`src/rtl/demux_stream.sv`:
```
// demux_stream: three-way valid/ready stream demultiplexer.
//
// Each packet goes to output channel u, v or w. The route is decoded from
// s0/s1 on the first beat: s1=1 selects w, s1=0/s0=1 selects v, and
// s1=0/s0=0 selects u. The route is then held until the packet's last beat.
// Each channel is a one-entry registered slot, so every output comes
// straight from a flop.
//
// Parameters:
//   WIDTH            payload bits per beat (1..32)
// Ports:
//   clk, rst         rising-edge clock, synchronous active-high reset
//   in_data/in_valid/in_last/in_ready   input stream
//   s0, s1           route select, sampled on a packet's first beat only
//   x_data/x_last/x_valid (out), x_ready (in)   channel x in {u, v, w}
// Optional feature (macro DEMUX_STREAM_COUNT_EN):
//   u_pkts/v_pkts/w_pkts  8-bit wrapping count of last beats leaving each channel
module demux_stream #(
  parameter int unsigned WIDTH = 8
) (
  input  logic             clk,
  input  logic             rst,
  input  logic [WIDTH-1:0] in_data,
  input  logic             in_valid,
  input  logic             in_last,
  input  logic             s0,
  input  logic             s1,
  output logic             in_ready,
  output logic [WIDTH-1:0] u_data,
  output logic             u_last,
  output logic             u_valid,
  input  logic             u_ready,
  output logic [WIDTH-1:0] v_data,
  output logic             v_last,
  output logic             v_valid,
  input  logic             v_ready,
  output logic [WIDTH-1:0] w_data,
  output logic             w_last,
  output logic             w_valid,
  input  logic             w_ready
`ifdef DEMUX_STREAM_COUNT_EN
  ,
  output logic [7:0]       u_pkts,
  output logic [7:0]       v_pkts,
  output logic [7:0]       w_pkts
`endif
);

  typedef enum logic {
    IDLE,
    BUSY
  } state_t;

  typedef enum logic [1:0] {
    ROUTE_U = 2'd0,
    ROUTE_V = 2'd1,
    ROUTE_W = 2'd2
  } route_t;

  state_t state, state_nxt;
  route_t route_q, route_nxt;
  route_t live_route, target;
  logic   accept;
  logic   target_free;

  // Live decode of the select inputs; s1 takes priority over s0.
  always_comb begin
    live_route = ROUTE_U;
    if (s1) begin
      live_route = ROUTE_W;
    end else if (s0) begin
      live_route = ROUTE_V;
    end
  end

  // State register
  always_ff @(posedge clk) begin
    if (rst) begin
      state   <= IDLE;
      route_q <= ROUTE_U;
    end else begin
      state   <= state_nxt;
      route_q <= route_nxt;
    end
  end

  // Next-state logic
  always_comb begin
    state_nxt = state;
    route_nxt = route_q;
    case (state)
      IDLE: begin
        // A single-beat packet never opens a packet; only multi-beat
        // packets latch their route.
        if (accept && !in_last) begin
          state_nxt = BUSY;
          route_nxt = live_route;
        end
      end
      BUSY: begin
        if (accept && in_last) begin
          state_nxt = IDLE;
        end
      end
      default: state_nxt = IDLE;
    endcase
  end

  // Output logic: target selection and input handshake.
  // A slot can take a beat when it is empty or is being drained on this same
  // edge, which gives full throughput with a one-entry slot.
  always_comb begin
    target      = (state == BUSY) ? route_q : live_route;
    target_free = 1'b0;
    case (target)
      ROUTE_U: target_free = !u_valid || u_ready;
      ROUTE_V: target_free = !v_valid || v_ready;
      ROUTE_W: target_free = !w_valid || w_ready;
      default: target_free = 1'b0;
    endcase
    in_ready = !rst && target_free;
    accept   = in_valid && in_ready;
  end

  // Channel slots. A load takes precedence over a drain so that fill and
  // drain on the same edge leave the slot full with the new beat.
  always_ff @(posedge clk) begin
    if (rst) begin
      u_data  <= '0;
      u_last  <= 1'b0;
      u_valid <= 1'b0;
    end else if (accept && (target == ROUTE_U)) begin
      u_data  <= in_data;
      u_last  <= in_last;
      u_valid <= 1'b1;
    end else if (u_valid && u_ready) begin
      u_valid <= 1'b0;
    end
  end

  always_ff @(posedge clk) begin
    if (rst) begin
      v_data  <= '0;
      v_last  <= 1'b0;
      v_valid <= 1'b0;
    end else if (accept && (target == ROUTE_V)) begin
      v_data  <= in_data;
      v_last  <= in_last;
      v_valid <= 1'b1;
    end else if (v_valid && v_ready) begin
      v_valid <= 1'b0;
    end
  end

  always_ff @(posedge clk) begin
    if (rst) begin
      w_data  <= '0;
      w_last  <= 1'b0;
      w_valid <= 1'b0;
    end else if (accept && (target == ROUTE_W)) begin
      w_data  <= in_data;
      w_last  <= in_last;
      w_valid <= 1'b1;
    end else if (w_valid && w_ready) begin
      w_valid <= 1'b0;
    end
  end

`ifdef DEMUX_STREAM_COUNT_EN
  // Packet counters: one count per last beat leaving the channel; wraps.
  always_ff @(posedge clk) begin
    if (rst) begin
      u_pkts <= '0;
      v_pkts <= '0;
      w_pkts <= '0;
    end else begin
      if (u_valid && u_ready && u_last) u_pkts <= u_pkts + 8'd1;
      if (v_valid && v_ready && v_last) v_pkts <= v_pkts + 8'd1;
      if (w_valid && w_ready && w_last) w_pkts <= w_pkts + 8'd1;
    end
  end
`endif

endmodule

```
`config.mk`:
```
export PLATFORM = asap7
export DESIGN_NAME = demux_stream
export DESIGN_NICKNAME = d
export VERILOG_FILES = /design/src/rtl/demux_stream.sv
export SDC_FILE = /design/constraint.sdc
export NUM_CORES = 1
export LEC_CHECK = 0
export BUFFER_PORTS_ARGS = -buffer_cell BUFx2_ASAP7_75t_R
export CORE_AREA = 0.8 0.8 7.8 8
export CORNER = BC
export DETAILED_ROUTE_END_ITERATION = 7
export DIE_AREA = 0 0 8.6 8.8
export PLACE_DENSITY_LB_ADDON = 0.15
export SYNTH_ARGS = -nofsm -noshare
export SYNTH_HDL_FRONTEND = slang
export SYNTH_SLANG_ARGS = --single-unit
```
`constraint.sdc`:
```
# times in ps, capacitances in fF
create_clock -name clk -period 270 [get_ports clk]
set_input_delay 0 -clock clk [delete_from_list [all_inputs] [get_ports clk]]
set_output_delay 0 -clock clk [all_outputs]
set_load 2 [all_outputs]
```
# Word-level counts from Yosys, hierarchy flattened
# Index checks and enable logic that the tools add are counted.
# word_totals
regBits	33
input_bits	17
out_inout_bits	31
word_cells	50
# classes
eq_ne	2
mux	13
n_bitwise	1
reduce_logical	23
# op_table
cell	count
$logic_and 1x1->1	10
$mux 1	9
$reduce_bool 2->1	3
$logic_not 1->1	5
$mux 2	2
$logic_or 1x1->1	3
$pmux 1 s3	1
$eq 2x1->1 const B	1
$eq 2x2->1 const B	1
$logic_not 2->1	1
$pmux 1 s2	1
$reduce_and 2->1	1
$not 1->1	1

# Longest topological paths before layout
# logic_depth
depth_word	10
ltp_mapped	8
depth_no_buf	6

# Worst setup path after synthesis
# OpenSTA, ideal clock, no wires.
# synth_timing
path_type	reg2reg
from	register state
to	register route_q[0]
setup_time_ps	7.1
arrival_ps	168.2
t_required_ps	262.9
path_slack_ps	94.7
path_stages_with_launch	8
path_buffers	1
path_cell_list	DFFHQNx1 BUFx6f INVx4 OR3x1 AO21x1 OA211x2 OR4x1 AO21x2
# synth_between
elab_chain_cells	7
word_cells_on_any_way	10
cone_classes	eq/ne: 2; mux: 2; bitwise: 1; reduce/logical: 5
# synth_rtl
element	line	rtl
from (decl)	60	state_t state, state_nxt;
from (signal assigned)	82	state <= state_nxt;
$mux 2	113	target = (state == BUSY) ? route_q : live_route;
$eq 2x2->1, or another cell as far along	115	case (target)
$pmux 1 s3	115	
$logic_and 1x1->1	121	in_ready = !rst && target_free;
$logic_and 1x1->1	122	accept = in_valid && in_ready;
$logic_and 1x1->1	95	if (accept && !in_last) begin
$reduce_and 2->1 (no source line) *	--	
to (signal assigned)	83	route_q <= route_nxt;
to (decl)	61	route_t route_q, route_nxt;
# Every way passes the cells marked *; elsewhere a longest branch is shown, timed or not.
# A chain may end at the register's enable or synchronous reset.

# Final worst setup path
# Same ends and word-level chain as after synthesis.

==> flow_results.org <==
** STA
- For this run, the top clock speed supported by timing is 4.615 GHz.
- Headroom to the max-slew limit came out at 0.8190.
- Across the routed clock network, the largest skew measured is 2.946 ps.
- The tightest hold path in the finished design has a slack of 3.231 ps.
- Final number of setup-violating endpoints :: 0
- Share of the clock period used by the worst path after layout :: 0.8026
- Final Max Tran Viols :: 0
- For the pin with the worst max-slew slack, the measured transition is 57.93 ps.
- Total negative slack :: 0 ps
- Final number of hold-violating endpoints :: 0
- Final Critical Period :: 216.7 ps
- RSZ-0062 raised after global routing :: false

** Placement
- Routability Congestion :: 0.5229
- Final HPWL from detailed placement :: 316.2 um
- The count of buffers added on input and output ports is 47.
- DP Area :: 25.44 um2

** Floorplanning
- Y dimension of the die :: 8.800 um
- Initial Util :: 0.4308
- During I/O placement, the number of pins put on the boundary was 48.
- Floorplan die area :: 75.68 um2
- Core outline area :: 48.90 um2
- Die boundary width :: 8.600 um
- The floorplan has 26 rows.

** Synth
- Post-synthesis share of cell area spent on xor and xnor gates :: 0
- The most used flip-flop cell after synthesis is DFFHQNx1_ASAP7_75t_R.
- Post-synthesis cell area :: 21.07 um2
- Among all cell types in the netlist, the one instantiated most often is INVx1_ASAP7_75t_R.
- For this run, the register share of the synthesized area comes to 0.4567.
- Area contributors post-synth :: DFFHQNx1_ASAP7_75t_R 46%, OA21x2_ASAP7_75t_R 9.7%, INVx1_ASAP7_75t_R 9.1%
- Share of flip-flops with an asynchronous set or reset :: 0
- After synthesis, the netlist uses 25 different library cells.
- Average size of a mapped cell :: 0.1211 um2
- Of the post-synthesis cell area, the dominant cell type holds 0.4567.
- Dominant combinational cell family by area after synthesis :: compound AO/OA/AOI/OAI gates
- Share of synthesized cell area in full adder, half adder and majority cells :: 0
- The compound-gate portion of the synthesized area came to 0.2457.
- Of the total synthesized cell area, the portion taken by AND, OR, NAND and NOR gates is 0.1640.
- #FFs+latches synth :: 33
- The number of nets in the synthesized netlist is 191.
- Cell types with the highest counts after synthesis :: 44 x INVx1_ASAP7_75t_R, 33 x DFFHQNx1_ASAP7_75t_R, 20 x OA21x2_ASAP7_75t_R
- Synth Warn # :: 1
- Of all cell types, the one taking the most synthesized area is DFFHQNx1_ASAP7_75t_R.
- The cell count after synthesis came out at 174.

** Critical path
- CP arrival :: 255 ps
- In this design, the stage delay of the slowest critical-path cell is 60 ps.
- The kind of cell with the highest combined delay along the critical path is simple AND/OR/NAND/NOR gates.
- The worst setup path is launched from a register.
- Among all stages on the critical path, the largest delay is contributed by DFFHQNx1_ASAP7_75t_R.
- Required time of the worst setup path :: 308 ps
- The number of buffers and inverters on the critical path is 1.
- In this run the worst path has a maximum fanout of 11.
- Traced cell by cell, the critical path runs through NAND2x1, OA31x2, NOR3x1, OR3x1, AND5x1, AO21x2, BUFx2.
- The worst setup path is of the reg -> reg kind.
- STA classifies the critical path endpoint as a register.

** Detailed routing
- The count of nets left with antenna violations once routing finished came out at 0.
- For this run, design rule violations remaining after detail routing come to 0.
- The detailed router finished its first iteration with 21 violations.
- Detailed-route vias per instance :: 5.508
- Count of TritonRoute iterations in the first routing pass :: 2
- After detailed routing, the average wire length per cell comes to 1.400 um.
- The final layout contains routed wiring with a total length of 441 um.
- The routed layout has 1735 vias.

** CTS
- Clock buffers created by TritonCTS :: 5
- For this design, the CTS-stage hold fixing added 39 buffers.
- CTS tree :: built
- Source-to-sink clock delay at the later pin of the worst-skew pair :: 37 ps
- In this run the deepest clock path goes through 2 buffers.
- Clock transition at path regs :: 22 ps
- The tree built by TritonCTS fans out to 33 sinks.
- Root cell of the clock tree :: BUFx2_ASAP7_75t_R
- Number of buffers inserted to repair setup after CTS :: 0
- Count of cells resized by post-cts repair :: 0
- The H-tree was split into 2 levels.

** Final layout
- Finished layout cell area :: 29.06 um2
- Relative to the synthesized area, the layout overhead comes to 37.92%.
- The number of antenna diodes in the final layout is 0.
- Final net count :: 279
- Share of layout cells above drive strength 1 :: 0.5513

** Pwr
- Of the total power, the share spent switching nets is 0.2746.
- The share of total power dissipated in the clock network is 0.263.
- In this run the power density over the cells is 13590 nW/um2.
- The worst-case IR drop observed on VDD is 2540 uV.
- Sw Pwr :: 0.1084 mW
- The share of total power dissipated in sequential elements is 0.519.
- The analysis attributes to cell leakage a power of 18.11 nW.
- Of the total power, combinational logic draws 0.218.
- Cell-internal power :: 0.2863 mW

** Flow run
- Number of max-cap violations :: 0

** Global routing
- Gr usage total :: 0.07672
- The number of global-route vias before repair is 1689.
- Aggregate global routing overflow :: 0
- First-pass GRT wire length :: 737 um
- Entering global routing, the biggest net connects 22 pins.

** Run status
- The flow ran to the end, and the final reports show no timing, DRC or antenna violations.

** Worst hold path
- Path class of the lowest-slack min-delay path :: in -> reg
## layout make-up
cell class,count,area (um2)
tap,52,1.516
sequential,33,9.623
timing repair buffer,90,6.590
clock buffer,7,0.5540
inverter,46,2.070
multi-input combinational,86,8.631
fill,282,19.84
clock inverter,1,0.07290
## metrics by stage
stage,setup WS [ps],power (mW),utilization,cells
detailed placement,61.97,0.2854,0.5203,266
floorplan,94.75,0.2653,-,174
finish,53.29,0.3948,0.5942,315
global placement,67.92,0.2845,0.5203,266
CTS,53.04,0.3962,0.5912,313
global route,46.89,0.4075,0.5942,315
## path summary, 6_finish.rpt
| kind | start | to | slack (ps) | cells after the start |
|---|---|---|---|---|
| max | state$_SDFF_PP0_ | route_q[0]$_SDFFE_PP0P_ | 53 | 7 |
| min | in_last | w_last$_SDFFE_PP0P_ | 3 | 4 |
| max reg2reg | state$_SDFF_PP0_ | route_q[0]$_SDFFE_PP0P_ | 53 | 7 |
| min reg2reg | w_data[2]$_SDFFE_PP0P_ | w_data[2]$_SDFFE_PP0P_ | 47 | 2 |
## cell usage in the layout (no fill, tap or decap)
cell | synthesis | layout
BUFx2_ASAP7_75t_R | 7 | 94
INVx1_ASAP7_75t_R | 44 | 44
INVx2_ASAP7_75t_R | 1 | 1
AND4x1_ASAP7_75t_R | 1 | 1
AND2x2_ASAP7_75t_R | 1 | 1
OA21x2_ASAP7_75t_R | 20 | 20
OR4x1_ASAP7_75t_R | 1 | 1
INVx4_ASAP7_75t_R | 1 | 1
OA211x2_ASAP7_75t_R | 12 | 12
NOR3x1_ASAP7_75t_R | 1 | 1
AO21x2_ASAP7_75t_R | 2 | 2
AOI21x1_ASAP7_75t_R | 1 | 1
NOR2x1_ASAP7_75t_R | 5 | 5
NAND2x1_ASAP7_75t_R | 4 | 4
OAI21x1_ASAP7_75t_R | 2 | 2
AOI211x1_ASAP7_75t_R | 1 | 1
OR2x2_ASAP7_75t_R | 9 | 9
AO21x1_ASAP7_75t_R | 9 | 9
BUFx3_ASAP7_75t_R | 1 | 2
BUFx4f_ASAP7_75t_R | 0 | 1
AND5x1_ASAP7_75t_R | 1 | 1
OA31x2_ASAP7_75t_R | 1 | 1
DFFHQNx1_ASAP7_75t_R | 33 | 33
AND3x1_ASAP7_75t_R | 2 | 2
INVx3_ASAP7_75t_R | 0 | 1
OR3x1_ASAP7_75t_R | 13 | 13
## per-layer routing
metal  wire, um  track usage  vias to the layer above
M7            0            0                        -
M1            -            -                      727
M3          221       0.1600                       90
M2          168       0.1536                      891
M4           33      0.02738                       27
M6            0            0                        0
M5           17      0.03095                        0
## tightest hold or removal path, cell delays in order
cell                delay [ps]
BUFx2_ASAP7_75t_R           10
BUFx2_ASAP7_75t_R           15
OA21x2_ASAP7_75t_R          17
OA21x2_ASAP7_75t_R          11
## flip-flops by register name, summed over array words and instances, names as in the netlist
register and count:
route_q 2, state 1, u_data 8, u_last 1
u_valid 1, v_data 8, v_last 1, v_valid 1
w_data 8, w_last 1, w_valid 1
## power by group through the flow
stage / clock, mW / combinational [mW] / sequential, mW
global placement: 0 / 0.0725 / 0.212
detailed placement: 0 / 0.0732 / 0.212
finish: 0.104 / 0.0861 / 0.205
global route: 0.112 / 0.0904 / 0.205
CTS: 0.106 / 0.0857 / 0.205
floorplan: 0 / 0.0550 / 0.210
## logic make-up (layout without fill, tap and decap cells)
logic type	count (synthesis)	after routing
AOI/OAI and AO/OA	48	48
buffers and inverters	55	144
DFF	33	33
and+or+nand+nor	38	38
No activity file was read; power rests on OpenSTA's default activity.
